$ cat src/rtl/cla_pkg.sv
// Shared constants and helpers for the CLA accumulator datapath.
package cla_pkg;

    // FSM state encoding (2 bits; 2'b11 is unreachable and recovers to IDLE)
    localparam logic [1:0] S_IDLE  = 2'b00;
    localparam logic [1:0] S_ACCUM = 2'b01;
    localparam logic [1:0] S_HOLD  = 2'b10;

    // Carry-lookahead group size used by the adder
    localparam int CLA_BLK = 4;

    // Ceiling log2, usable in parameter expressions; cla_clog2(1) == 0
    function automatic int cla_clog2(input int v);
        int r;
        r = 0;
        while ((1 << r) < v) begin
            r = r + 1;
        end
        return r;
    endfunction

endpackage

$ cat src/rtl/cla_adder_n.sv
// N-bit carry-lookahead adder built from 4-bit groups. Each group exposes a
// group generate/propagate pair; carries inside a group are flattened
// sum-of-products expressions of the group carry-in.
module cla_adder_n
    import cla_pkg::*;
#(
    parameter int N = 6
) (
    input  logic [N-1:0] a,
    input  logic [N-1:0] b,
    input  logic         cin,
    output logic [N-1:0] sum,
    output logic         cout
);

    localparam int NB = (N + CLA_BLK - 1) / CLA_BLK;

    logic [N-1:0]  g;
    logic [N-1:0]  p;
    logic [N-1:0]  c;
    logic [NB-1:0] blk_g;
    logic [NB-1:0] blk_p;
    logic [NB:0]   blk_c;
    logic          cc;
    logic          pp;

    assign g = a & b;
    assign p = a ^ b;

    // Group generate/propagate for each CLA block
    always_comb begin
        blk_g = '0;
        blk_p = '1;
        for (int bi = 0; bi < NB; bi++) begin
            for (int i = 0; i < CLA_BLK; i++) begin
                if (bi * CLA_BLK + i < N) begin
                    blk_g[bi] = g[bi*CLA_BLK+i] | (p[bi*CLA_BLK+i] & blk_g[bi]);
                    blk_p[bi] = blk_p[bi] & p[bi*CLA_BLK+i];
                end
            end
        end
    end

    // Group carries from group G/P, then per-bit lookahead carries inside each group
    always_comb begin
        blk_c    = '0;
        c        = '0;
        cc       = 1'b0;
        pp       = 1'b0;
        blk_c[0] = cin;
        for (int bi = 0; bi < NB; bi++) begin
            blk_c[bi+1]    = blk_g[bi] | (blk_p[bi] & blk_c[bi]);
            c[bi*CLA_BLK]  = blk_c[bi];
            for (int i = 0; i < CLA_BLK - 1; i++) begin
                if (bi * CLA_BLK + i + 1 < N) begin
                    cc = blk_c[bi];
                    for (int j = 0; j <= i; j++) begin
                        cc = cc & p[bi*CLA_BLK+j];
                    end
                    for (int j = 0; j <= i; j++) begin
                        pp = g[bi*CLA_BLK+j];
                        for (int k = j + 1; k <= i; k++) begin
                            pp = pp & p[bi*CLA_BLK+k];
                        end
                        cc = cc | pp;
                    end
                    c[bi*CLA_BLK+i+1] = cc;
                end
            end
        end
    end

    assign sum  = p ^ c;
    assign cout = blk_c[NB];

endmodule

$ cat src/rtl/cla_accumulator.sv
// Sums N_OPS unsigned operands from a valid/ready stream through a CLA and
// holds the batch result on a registered output handshake.
//
// state   | meaning
// --------+---------------------------------------------------------------
// S_IDLE  | acc=0, count=0; first transfer loads acc with the operand
// S_ACCUM | batch in progress; each transfer adds through the CLA
// S_HOLD  | result presented (out_valid=1), in_ready=0 until drained
// 2'b11   | unreachable; recovers to S_IDLE with acc cleared
module cla_accumulator
    import cla_pkg::*;
#(
    parameter  int WIDTH = 4,
    parameter  int N_OPS = 4,
    localparam int CNT_W = cla_clog2(N_OPS) + 1,
    localparam int ACC_W = WIDTH + cla_clog2(N_OPS)
) (
    input  logic             clk,
    input  logic             rst,
    input  logic             in_valid,
    output logic             in_ready,
    input  logic [WIDTH-1:0] in_data,
    output logic             out_valid,
    input  logic             out_ready,
    output logic [ACC_W-1:0] out_sum
);

    localparam logic [CNT_W-1:0] LAST_CNT = CNT_W'(N_OPS);

    logic [1:0]       state_q,     state_d;
    logic [ACC_W-1:0] acc_q,       acc_d;
    logic [CNT_W-1:0] count_q,     count_d;
    logic             out_valid_q, out_valid_d;
    logic [ACC_W-1:0] out_sum_q,   out_sum_d;

    logic             in_xfer;
    logic [ACC_W-1:0] in_ext;
    logic [ACC_W-1:0] add_sum;
    logic             add_cout;
    logic [CNT_W-1:0] count_inc;

    assign in_ready  = (state_q != S_HOLD);
    assign in_xfer   = in_valid && in_ready;
    assign in_ext    = ACC_W'(in_data);
    assign count_inc = count_q + 1'b1;

    cla_adder_n #(
        .N (ACC_W)
    ) u_adder (
        .a    (acc_q),
        .b    (in_ext),
        .cin  (1'b0),
        .sum  (add_sum),
        .cout (add_cout)
    );

    // Next-state, accumulator, beat counter and output register logic
    always_comb begin
        state_d     = state_q;
        acc_d       = acc_q;
        count_d     = count_q;
        out_valid_d = out_valid_q;
        out_sum_d   = out_sum_q;
        case (state_q)
            S_IDLE: begin
                acc_d   = '0;
                count_d = '0;
                if (in_xfer) begin
                    acc_d   = in_ext;
                    count_d = CNT_W'(1);
                    if (N_OPS == 1) begin
                        state_d     = S_HOLD;
                        out_valid_d = 1'b1;
                        out_sum_d   = in_ext;
                    end else begin
                        state_d = S_ACCUM;
                    end
                end
            end
            S_ACCUM: begin
                if (in_xfer) begin
                    acc_d   = add_sum;
                    count_d = count_inc;
                    if (count_inc == LAST_CNT) begin
                        state_d     = S_HOLD;
                        out_valid_d = 1'b1;
                        out_sum_d   = add_sum;
                    end
                end
            end
            S_HOLD: begin
                if (out_valid_q && out_ready) begin
                    state_d     = S_IDLE;
                    acc_d       = '0;
                    count_d     = '0;
                    out_valid_d = 1'b0;
                end
            end
            default: begin
                state_d     = S_IDLE;
                acc_d       = '0;
                count_d     = '0;
                out_valid_d = 1'b0;
            end
        endcase
    end

    // State registers with synchronous reset
    always_ff @(posedge clk) begin
        if (rst) begin
            state_q     <= S_IDLE;
            acc_q       <= '0;
            count_q     <= '0;
            out_valid_q <= 1'b0;
            out_sum_q   <= '0;
        end else begin
            state_q     <= state_d;
            acc_q       <= acc_d;
            count_q     <= count_d;
            out_valid_q <= out_valid_d;
            out_sum_q   <= out_sum_d;
        end
    end

    // The accumulator is sized so an accepted add can never carry out
    always_ff @(posedge clk) begin
        if (!rst && in_xfer && state_q == S_ACCUM) begin
            assert (!add_cout);
        end
    end

    assign out_valid = out_valid_q;
    assign out_sum   = out_sum_q;

endmodule

$ cat config.mk
export PLATFORM = asap7
export DESIGN_NAME = cla_accumulator
export DESIGN_NICKNAME = d
export VERILOG_FILES = /design/src/rtl/cla_pkg.sv /design/src/rtl/cla_adder_n.sv /design/src/rtl/cla_accumulator.sv
export SDC_FILE = /design/constraint.sdc
export NUM_CORES = 1
export LEC_CHECK = 0
export CORE_MARGIN = 0.75
export CORE_UTILIZATION = 35
export CORNER = WC
export DETAILED_ROUTE_END_ITERATION = 8
export DONT_BUFFER_PORTS = 1
export SYNTH_ARGS = -nofsm -noshare
export SYNTH_HDL_FRONTEND = slang
export SYNTH_SLANG_ARGS = --single-unit
export TNS_END_PERCENT = 50
$ cat constraint.sdc
# times in ps, capacitances in fF
create_clock -name clk -period 530 [get_ports clk]
set_input_delay 79.5 -clock clk [delete_from_list [all_inputs] [get_ports clk]]
set_output_delay 79.5 -clock clk [all_outputs]
set_load 5 [all_outputs]
# Word-level counts from Yosys, hierarchy flattened

Index checks and enable logic that the tools add are counted.

Flip-flop bits (word level): 18
Latch bits: 0
RAM bits: 0
Bits in read-only memories: 0
Input bits: 8
Output and inout port bits: 8
Word-level logic and storage cells: 54
Memories kept: 0

Add/sub/neg operators: 1
Multipliers: 0
Divide/modulo/power cells: 0
$lt $le $gt $ge: 0
Equal/unequal tests: 8
Shifts and indexed selects: 0
Muxes and demuxes: 17
Bitwise logic cells: 16
Reductions and logical operators: 7

Operators by type and width:

| operator            | number |
|---|---|
| $pmux 6 s3          | 1 |
| $mux 6              | 2 |
| $ne 2x2->1 const B  | 5 |
| $pmux 3 s3          | 1 |
| $mux 2              | 4 |
| $reduce_and 4->1    | 2 |
| $and 1x1->1         | 6 |
| $mux 3              | 2 |
| $or 1x1->1          | 6 |
| $pmux 2 s3          | 1 |
| $xor 6x4->6         | 1 |
| $xor 6x6->6         | 1 |
| $and 5x4->5         | 1 |
| $mux 1              | 4 |
| $mux 4              | 1 |
| $add 3x1->3 const B | 1 |
| $eq 3x3->1 const B  | 1 |
| $pmux 1 s3          | 1 |
| $reduce_and 3->1    | 1 |
| $eq 2x1->1 const B  | 1 |
| $eq 2x2->1 const B  | 1 |
| $logic_and 1x1->1   | 2 |
| $logic_not 2->1     | 1 |
| $reduce_and 2->1    | 1 |
| $not 1->1           | 1 |

# Longest topological paths before layout

Gate-level depths: netlist of the first run.

Depth in word-level cells: 12
Mapped depth: 11
Depth with buffers taken out: 11

# By module

From an unflattened synthesis of the first run, not the netlist that was laid out.

Cells, all modules: 140
Area total of the unflattened synthesis: 17.219 sq um

Modules (own cells, without submodules):

| module          | times used | cells an instance | area an instance (sq um) | seq. area each (sq um) |
|---|---|---|---|---|
| cla_accumulator | 1          | 114               | 14.055                   | 5.249 |
| cla_adder_n     | 1          | 26                | 3.164                    | 0.000 |

# Worst setup path before layout of the first run

Ideal clock, no wire load.

Path kind: register to register
Start: register acc_q[0]
End: register acc_q[5]
Library setup time: 29.9 ps
Arrival time: 459.6 ps
Data required time: 500.1 ps
Slack: 40.6 ps
Cell stages (with the launch flop): 12
Buffers on the path: 0
Clock period less this slack: 489.4 ps
Cell sequence: DFFHQNx1 > INVx1 > AND2x2 > FAx1 > INVx1 > FAx1 > INVx1 > FAx1 > NOR2x1 > OR4x1 > AND2x2 > AOI21x1

Word-level cells in the longest chain between the ends: 12

Ends and longest elaborated chain:

| item                     | RTL line               | text |
|---|---|---|
| start: declaration       | cla_accumulator.sv:31  | `logic [ACC_W-1:0] acc_q, acc_d;` |
| start signal: assignment | cla_accumulator.sv:112 | `acc_q <= '0;` |
| start signal: assignment | cla_accumulator.sv:118 | `acc_q <= acc_d;` |
| $and 5x4->5              | cla_adder_n.sv:27      | `assign g = a & b;` |
| $and 1x1->1              | cla_adder_n.sv:37      | `blk_g[bi] = g[bi*CLA_BLK+i] \| (p[bi*CLA_BLK+i] & blk_g[bi]);` |
| $or 1x1->1               | cla_adder_n.sv:37      |  |
| $and 1x1->1              | cla_adder_n.sv:37      |  |
| $or 1x1->1               | cla_adder_n.sv:37      |  |
| $and 1x1->1              | cla_adder_n.sv:37      |  |
| $or 1x1->1               | cla_adder_n.sv:37      |  |
| $and 1x1->1              | cla_adder_n.sv:58      | `cc = cc & p[bi*CLA_BLK+j];` |
| $or 1x1->1               | cla_adder_n.sv:65      | `cc = cc \| pp;` |
| $xor 6x6->6              | cla_adder_n.sv:73      | `assign sum = p ^ c;` |
| $mux 6                   | cla_accumulator.sv:81  | `if (in_xfer) begin` |
| $pmux 6 s3               | cla_accumulator.sv:64  | `case (state_q)` |

No other way between the ends. The select of a mux whose other input is x is not followed.
A chain may end at the register's enable or synchronous reset.

# Worst setup path in the final report of the first run

Start: register acc_q[0]
End: register acc_q[4]

Word-level cells in the longest chain between the ends: 10

Ends and longest elaborated chain:

| item        | RTL line |
|---|---|
| $and 5x4->5 | cla_adder_n.sv:27 |
| $and 1x1->1 | cla_adder_n.sv:37 |
| $or 1x1->1  | cla_adder_n.sv:37 |
| $and 1x1->1 | cla_adder_n.sv:37 |
| $or 1x1->1  | cla_adder_n.sv:37 |
| $and 1x1->1 | cla_adder_n.sv:37 |
| $or 1x1->1  | cla_adder_n.sv:37 |
| $xor 6x6->6 | cla_adder_n.sv:73 |
| $mux 6      | cla_accumulator.sv:81 |
| $pmux 6 s3  | cla_accumulator.sv:64 |

No other way between the ends. The select of a mux whose other input is x is not followed.

==> results of run 1 <==
[kinds of logic (layout without fill, tap and decap cells)]
group           Yosys count  count (layout)  synth area share
buf+inv                  38              35            0.1517
compound gates           35              35            0.2442
simple gates             34              34            0.2017
flops                    18              18            0.3330
fa+ha+maj                 3               3           0.03885
xor+xnor                  3               3           0.03053
[worst max-delay path, delay by kind of cell (launching register included)]
family / cells / cell delay (ps)
adders and majority gates: 3 / 109
and+or+nand+nor: 3 / 106
buffers and inverters: 5 / 135
AOI/OAI and AO/OA: 1 / 17
DFF: 1 / 96
[sequential cells by signal (all words and copies together) (netlist names)]
| register | count |
|---|---|
| out_valid | 1 |
| state_q | 2 |
| out_sum | 6 |
| acc_q | 6 |
| count_q | 3 |
[metal layers]
metal / track usage / wire [µm] / up-vias
M6: 0 / 0 / 0
M5: 0.02202 / 12 / 0
M7: 0 / 0 / -
M4: 0.02091 / 20 / 12
M2: 0.09444 / 89 / 533
M3: 0.1010 / 123 / 40
M1: - / - / 410
[cells in the final DEF (no fill, tap or decap), drive strengths merged, types with 4 or more instances in the layout]
master / n
AO21: 14
OR4: 4
OR2: 5
NAND2: 12
INV: 28
OR3: 4
AOI21: 11
DFFHQN: 18
BUF: 7
OA211: 6
[worst paths after layout]
check	start	endpoint	slack, ps
worst max-delay path	acc_q[0]$_SDFFE_PP0P_	acc_q[4]$_SDFFE_PP0P_	45
worst min-delay path	rst	acc_q[4]$_SDFFE_PP0P_	16
worst max register to register	acc_q[0]$_SDFFE_PP0P_	acc_q[4]$_SDFFE_PP0P_	45
worst min register to register	out_valid$_SDFFE_PP0P_	out_valid$_SDFFE_PP0P_	89
[synth_stat cells]
library cell	n
OA211x2	6
OR5x1	3
FAx1	3
DFFHQNx1	18
NAND2x2	1
BUFx2	4
XOR2x2	2
OA21x2	2
INVx1	28
OR4x1	4
NOR2x1	1
AND3x1	2
OR2x2	5
XNOR2x2	1
AND2x2	3
AO21x1	14
NAND2x1	11
BUFx6f	6
AO211x2	1
AOI221x1	1
AOI21x1	11
OR3x1	4
[report_power, final]
| part | switching (µW) | total, µW | internal, µW |
|---|---|---|---|
| Sequential | 0.935 | 33.3 | 32.3 |
| Combinational | 4.56 | 8.73 | 4.04 |
| Clock | 9.19 | 13.8 | 4.59 |
[per-stage QoR]
stage / cell area (µm²) / instances
6_report: 16.50 / 176
5_1_grt: 16.50 / 176
4_1_cts: 16.50 / 176
3_5_place_dp: 16.14 / 171
3_3_place_gp: 16.14 / 171
2_1_floorplan: 15.76 / 131
[repair_timing]
action                     4_1_cts  5_1_grt
hold buffers                     2        0
setup endpoints to repair        0        0
hold endpoints to repair        10        0
[cell type report]
class	instances	share of cell area
multi-input combinational	75	0.4920
sequential	18	0.3180
tap	48	0.08481
inverter	28	0.07420
timing repair buffer	4	0.01767
clock buffer	3	0.01325
==> impl_results.md, run 1 <==
* Root Buffer: BUFx2
* Slowest stage cell, crit path: DFFHQNx1
* CP Capture Type: flip-flop
* Place WS at between 50 and 60 ps
* Core area at 43.39 µm²
* Die Ht at 8.210 µm
* Register bit total from synthesis at 18
* DR vias/cell at 5.653
* Hold path depth at 2
* Static Leak at 0.1839 µW
* Clock Tree Buf Depth at 2
* Slew headroom at 0.4263
* Hold Fails Final Rpt at 0
* Post-layout min period at 485.4 ps
* Final Power at 55.84 µW
* Drt drc at 0
* Required time of the critical path at 575 ps
* Num ports at 16
* Setup TNS at 0 ps
* Clock tree sinks at 18
* Total wire length at 245 µm
* # resized after CTS at 0
* Final setup violation count at 0
* Setup WS post-layout at 44.60 ps
* GR Overflow Total at 0
* H-tree levels at 1
* Gp weighted congestion at 0.4929
* TritonCTS clock tree: done
* Achievable Freq at 2.060 GHz
* Pwr/cell area at 3383 nW/µm²
* Synthesized cell area at 15.76 µm²
* Placed wire-length estimate at between 150 and 200 µm
* Max-slew violations at 0
* Kind of critical path: flip-flop to flip-flop
* Most common cell on crit path: INVx1
* Synth warnings at 1
* Largest cells by area after synthesis: DFFHQNx1, AOI21x1, AO21x1
* Share of the synthesized area in the top cell type at 0.3330
* Share of layout cells above drive strength 1 at 0.2188
* # Post-CTS Setup Buffers at 0
* Final core utilization at 0.3804
* Mean Syn Cell Area at 0.1203 µm²
* Die area at a little under 70 µm²
* DR vias at 995
* Worst-Margin Slew at 183.6 ps
* Initial DRT Pass Iterations at 3
* FF/Latch Area at approximately 5.2 µm²
* N_diodes at 0
* Critical Path Fanout Max at 4
* RSZ-0062 raised after global routing: false
* MaxCap Viol Count at 0
* Status: completed
* Num CTS Buffers at 3
* Slowest stage delay, CP at 96 ps
* Clock Latency Late Sink at 65 ps
* Initial Utilization at 0.3632
* Rows at 24
* Hold_ws at 16.33 ps
* Clock transition at the registers of the reported paths at around 46 ps
* Reg2reg path depth at 12
* Area of the multi-input gates at 8.121 µm²
* Cell taking the most area after synthesis: DFFHQNx1
* Arrival time at the worst endpoint at approximately 530 ps
* Worst vdd ir at 0.0006946 V
* Startpoint types: flip-flop
* First-pass GRT wire length at roughly 410 µm
* Final ANT Viol Nets at 0
* Die width at slightly above 8 µm
* Area Growth Syn to Fin at 4.718%
* Clock skew at 5.179 ps
* Wire per inst at 1.392 µm
* Final period util at 0.9159
* Port bufs at 0
* Number of fill cells in the layout at 230
* First DRT Iteration DRCs at 7
* Hold Path Class: input pin to flip-flop
* Gr usage total at 0.04899
* Post-Syn Nets at 142
* Mapped Cells at between 100 and 150
* Count of cell types in the netlist at 22
* Largest net degree at the start of global routing at 14
* Final net count at 141
* Worst path cell trace: INVx1 > AND2x2 > FAx1 > INVx1 > FAx1 > INVx1 > FAx1 > BUFx2 > INVx1 > OR3x1 > AND3x1 > AOI21x1
* Vias in the first global route at 989
* Seq/Total Area, Yosys at 0.3330
Power figures use the tool's default switching activity.
==> run 2: changes to the inputs <==
--- a/config.mk
+++ b/config.mk
@@ -8,6 +8,7 @@
 export CORE_MARGIN = 0.75
 export CORE_UTILIZATION = 35
 export CORNER = WC
+export CTS_CLUSTER_SIZE = 8
 export DETAILED_ROUTE_END_ITERATION = 8
 export DONT_BUFFER_PORTS = 1
 export SYNTH_ARGS = -nofsm -noshare
==> constraint.sdc (replaced) <==
# times in ps, capacitances in fF
create_clock -name clk -period 530 [get_ports clk]
set_input_delay 106 -clock clk [delete_from_list [all_inputs] [get_ports clk]]
set_output_delay 106 -clock clk [all_outputs]
set_load 5 [all_outputs]
==> run 2 against run 1 <==
Against the previous run: total power up 5.5%; worst hold slack improved by 0.15 ps; sequential cell count is the same; utilization down 0.067 points; routed wire length rose by 0.41%; combinational power down 7.0%; sequential power about the same; first-iteration DRC count grew to 2.6 times the previous value; via count is 1.6% higher; register-to-register slack lost 7 ps; die area unchanged; global-route usage grew 0.080 points.
==> impl_results.md, run 2 (synthesis results as in run 1) <==
* Port bufs at 0
* Kind of critical path: flip-flop to flip-flop
* Critical Path Fanout Max at 3
* Arrival time at the worst endpoint at ~540 ps
* Hold Fails Final Rpt at 0
* Hold Path Class: input pin to flip-flop
* Initial Utilization at 0.3632
* Clock transition at the registers of the reported paths at 51 ps
* DR WL M4 at ~23 µm
* Final setup violation count at 0
* Worst path cell trace: INVx1 > AND2x2 > FAx1 > INVx1 > FAx1 > INVx1 > FAx1 > NOR2x1 > OR4x1 > AND2x2 > AOI21x1
* CP Capture Type: flip-flop
* Max-slew violations at 0
* First-pass GRT wire length at 421 µm
* Worst-Margin Slew at between 150 and 200 ps
* GR Overflow Total at 0
* First DRT Iteration DRCs at 18
* Root Buffer: BUFx2
* Num CTS Buffers at 3
* H-tree levels at 1
* Wire per inst at between 1 and 1.5 µm
* Core area at 43.39 µm²
* CP top delay family: simple AND/OR/NAND/NOR gates
* Design area at 16.48 µm²
* Worst vdd ir at about 0.00068 V
* Final period util at 0.9298
* Cell Area, Placed at 16.14 µm²
* Commonest non-fill, non-tap cell in the layout: INVx1
* Num ports at 16
* Gp weighted congestion at 0.4822
* Rows at 24
* Pwr/cell area at 3576 nW/µm²
* Clock Latency Late Sink at 67 ps
* MaxCap Viol Count at 0
* DR vias/cell at around 5.8
* Most frequent cells in the layout: INVx1, DFFHQNx1, AO21x1, NAND2x1, AOI21x1
* M2 Wirelength at between 90 and 100 µm
* # Post-CTS Setup Buffers at 0
* Die width at slightly above 8 µm
* M3 wire length at 119 µm
* Clock skew at 5.300 ps
* RSZ-0062 raised after global routing: false
* Number of fill cells in the layout at around 230
* Achievable Freq at approximately 2.0 GHz
* Die Ht at around 8.2 µm
* Clock Tree Buf Depth at 2
* Total wire length at 246 µm
* N_diodes at 0
* Setup TNS at 0 ps
* Largest net degree at the start of global routing at 14
* Status: completed
* Final ANT Viol Nets at 0
* Startpoint types: flip-flop
* Area Growth Syn to Fin at 4.533%
* Static Leak at 0.1839 µW
* Clock tree sinks at 18
* Slew headroom at 0.4499
* TritonCTS clock tree: done
* WP buf/inv at 3
* Die area at 67.40 µm²
* Hold buffer count at CTS at 0
* Post-layout min period at 492.8 ps
* Slowest stage delay, CP at 98 ps
* Slowest stage cell, crit path: DFFHQNx1
* Vias in the first global route at 1005
* # resized after CTS at 0
* Final net count at 139
* Gr usage total at 0.04978
* Required time of the critical path at 577 ps
* Drt drc at 0
* Share of layout cells above drive strength 1 at 0.2126
* DR vias at between 1k and 1.5k
* Placed wire-length estimate at 184.2 µm
* Initial DRT Pass Iterations at 3
[run 2: routing by layer]
metal / GRT usage / share of wire / up-vias
M1: - / - / 407
M7: 0 / 0 / -
M5: 0.02461 / 0.045 / 0
M2: 0.09978 / 0.37 / 547
M6: 0 / 0 / 0
M4: 0.02153 / 0.093 / 11
M3: 0.09761 / 0.48 / 46
[run 2: path summary, 6_finish.rpt]
kind              cells past startpoint                   start                     end  slack (ps)
setup / recovery                     11   acc_q[0]$_SDFFE_PP0P_   acc_q[5]$_SDFFE_PP0P_          37
hold / removal                        1                     rst   acc_q[5]$_SDFFE_PP0P_          16
setup reg to reg                     11   acc_q[0]$_SDFFE_PP0P_   acc_q[5]$_SDFFE_PP0P_          37
hold reg to reg                       1  out_valid$_SDFFE_PP0P_  out_valid$_SDFFE_PP0P_          89
[run 2: layout make-up]
| class | count | area, µm² | share of cell area |
|---|---|---|---|
| multi-input combinational | 75 | 8.121 | 0.4929 |
| sequential | 18 | 5.249 | 0.3186 |
| tap | 48 | 1.400 | 0.08496 |
| inverter | 28 | 1.225 | 0.07434 |
| clock buffer | 4 | 0.3353 | 0.02035 |
| timing repair buffer | 2 | 0.1458 | 0.008850 |
[run 2: per-stage QoR]
| stage | util | total power [µW] | hold slack [ps] | setup slack, ps | cells |
|---|---|---|---|---|---|
| after floorplan | - | 42.61 | 80.31 | 36.50 | 131 |
| after global placement | 0.3720 | 42.66 | 83.27 | 46.88 | 171 |
| after detailed placement | 0.3720 | 42.81 | 88.11 | 38.23 | 171 |
| after CTS | 0.3797 | 59.16 | 15.20 | 29.74 | 175 |
| after global routing | 0.3797 | 60.92 | 11.28 | 14.95 | 175 |
| final | 0.3797 | 58.92 | 16.48 | 37.18 | 175 |
[run 2: power by group]
group          internal (µW)  switching, µW  leakage, µW  total (µW)
Combinational           3.89           4.10        0.132        8.12
Clock                   7.23           10.2      0.00471        17.5
Sequential              32.3          0.965       0.0467        33.3
Total                   43.4           15.3        0.184        58.9
==> run 3: changes to the inputs <==
--- a/config.mk
+++ b/config.mk
@@ -5,6 +5,7 @@
 export SDC_FILE = /design/constraint.sdc
 export NUM_CORES = 1
 export LEC_CHECK = 0
+export CORE_ASPECT_RATIO = 0.7
 export CORE_MARGIN = 0.75
 export CORE_UTILIZATION = 35
 export CORNER = WC
==> run 3 against run 2 <==
Against the previous run: combinational power about the same; critical path type unchanged; first-iteration DRC count up 110%; sequential power about the same; sequential cell count unchanged; worst hold slack better by 0.44 ps; maximum frequency up 1.4%; routed wire length up 3.7%; worst setup slack better by 6.7 ps; sequential share of layout area up 0.46 points.
==> impl_results.md, run 3 (synthesis results as in run 1) <==
* Die area at approximately 68 µm²
* Arrival time at the worst endpoint at about 540 ps
* RR Startpoint: acc_q[0]$_SDFFE_PP0P_
* Core area at roughly 43 µm²
* Number of fill cells in the layout at 217
* Initial Utilization at 0.3652
* Drt drc at 0
* Start point of the critical path: acc_q[0]$_SDFFE_PP0P_
* DR vias at 1017
* Kind of critical path: flip-flop to flip-flop
* Total wire length at ~260 µm
* Placed wire-length estimate at about 180 µm
* Share of layout cells above drive strength 1 at 0.2126
* RSZ-0062 raised after global routing: false
* Hold Path Class: input pin to flip-flop
* # resized after CTS at 0
* Commonest non-fill, non-tap cell in the layout: INVx1
* Root Buffer: BUFx2
* Placed insts at 163
* Worst-Margin Slew at 182.6 ps
* Post-route insts no fill at 167
* N_diodes at 0
* Wire per inst at 1.527 µm
* Gr usage total at 0.05104
* Hold Fails Final Rpt at 0
* Startpoint types: flip-flop
* Area of the multi-input gates at 8.121 µm²
* Worst vdd ir at 0.001081 V
* GR Overflow Total at 0
* CP Capture Type: flip-flop
* Critical Path Fanout Max at 4
* Min-delay src: rst
* Pwr/cell area at 3625 nW/µm²
* Die width at about 9.5 µm
* H-tree levels at 1
* Clock transition at the registers of the reported paths at 51 ps
* Clock Latency Late Sink at 68 ps
* Num ports at 16
* DR vias/cell at 6.090
* Rows at 20
* Gp weighted congestion at 0.5145
* Required time of the critical path at 583 ps
* Hold buffer count at CTS at 0
* Num CTS Buffers at 3
* Clock Tree Buf Depth at 2
* Vias in the first global route at 990
* Largest net degree at the start of global routing at 14
* Post-layout min period at 486.1 ps
* Clock skew at roughly 5.4 ps
* Static Leak at between 0.15 and 0.2 µW
* Status: completed
* Setup TNS at 0 ps
* Max-slew violations at 0
* Die Ht at about 7.1 µm
* # Post-CTS Setup Buffers at 0
* Most frequent cells in the layout: INVx1, DFFHQNx1, AO21x1, NAND2x1, AOI21x1
* Achievable Freq at slightly above 2 GHz
* Area Growth Syn to Fin at 3.052%
* Final period util at 0.9171
* Final setup violation count at 0
* First DRT Iteration DRCs at 37
* Initial DRT Pass Iterations at 2
* Slew headroom at 0.4293
* Final net count at ~140
* FF/Latch Area at 5.249 µm²
* Port bufs at 0
* TritonCTS clock tree: done
* First-pass GRT wire length at 426 µm
* Final ANT Viol Nets at 0
* MaxCap Viol Count at 0
* Clock tree sinks at 18
run 3: cell counts in the layout (fill, tap and decap cells not counted):
No cell type changed its count.
run 3: power breakdown:
part | internal, µW | switching (µW)
combinational | 3.88 | 4.10
clock | 7.23 | 10.2
sequential | 32.3 | 0.946
total | 43.4 | 15.3
run 3: cell type report:
cell class / count / share of cell area
multi-input cells: 75 / 0.5000
flip-flops and latches: 18 / 0.3232
inverters: 28 / 0.07540
well taps: 40 / 0.07181
clock buffers: 4 / 0.02065
repair buffers: 2 / 0.008977
run 3: final timing paths:
kind                                                end  slack [ps]  depth (start not counted)
worst min register to register   out_valid$_SDFFE_PP0P_          85                          1
worst max register to register    acc_q[4]$_SDFFE_PP0P_          44                         12
worst max-delay path              acc_q[4]$_SDFFE_PP0P_          44                         12
worst min-delay path            count_q[0]$_SDFFE_PP0P_          17                          1
run 3: worst max-delay path, cell delays in order (launching register included):
cell,delay [ps]
DFFHQNx1,98
INVx1,18
AND2x2,34
FAx1,29
INVx1,26
FAx1,33
INVx1,27
FAx1,48
BUFx2,52
INVx1,16
OR3x1,43
AND3x1,29
AOI21x1,18
run 3: per-stage QoR:
step	total power (µW)	hold slack [ps]	instance area [µm²]	setup slack, ps	util
after floorplan	42.61	80.31	15.76	36.50	-
after global placement	42.66	83.58	15.91	50.22	0.3686
after detailed placement	42.78	84.79	15.91	44.19	0.3686
after CTS	59.37	14.83	16.24	41.04	0.3764
after global routing	61.19	10.48	16.24	13.58	0.3764
final	58.88	16.92	16.24	43.92	0.3764
run 3: metal layers:
layer  wire [µm]  up-vias  track usage
M7             0        -            0
M6             0        0            0
M5             5        0     0.009817
M4            27       10      0.03028
M3           103       48      0.08176
M2           119      552       0.1301
M1             -      407            -
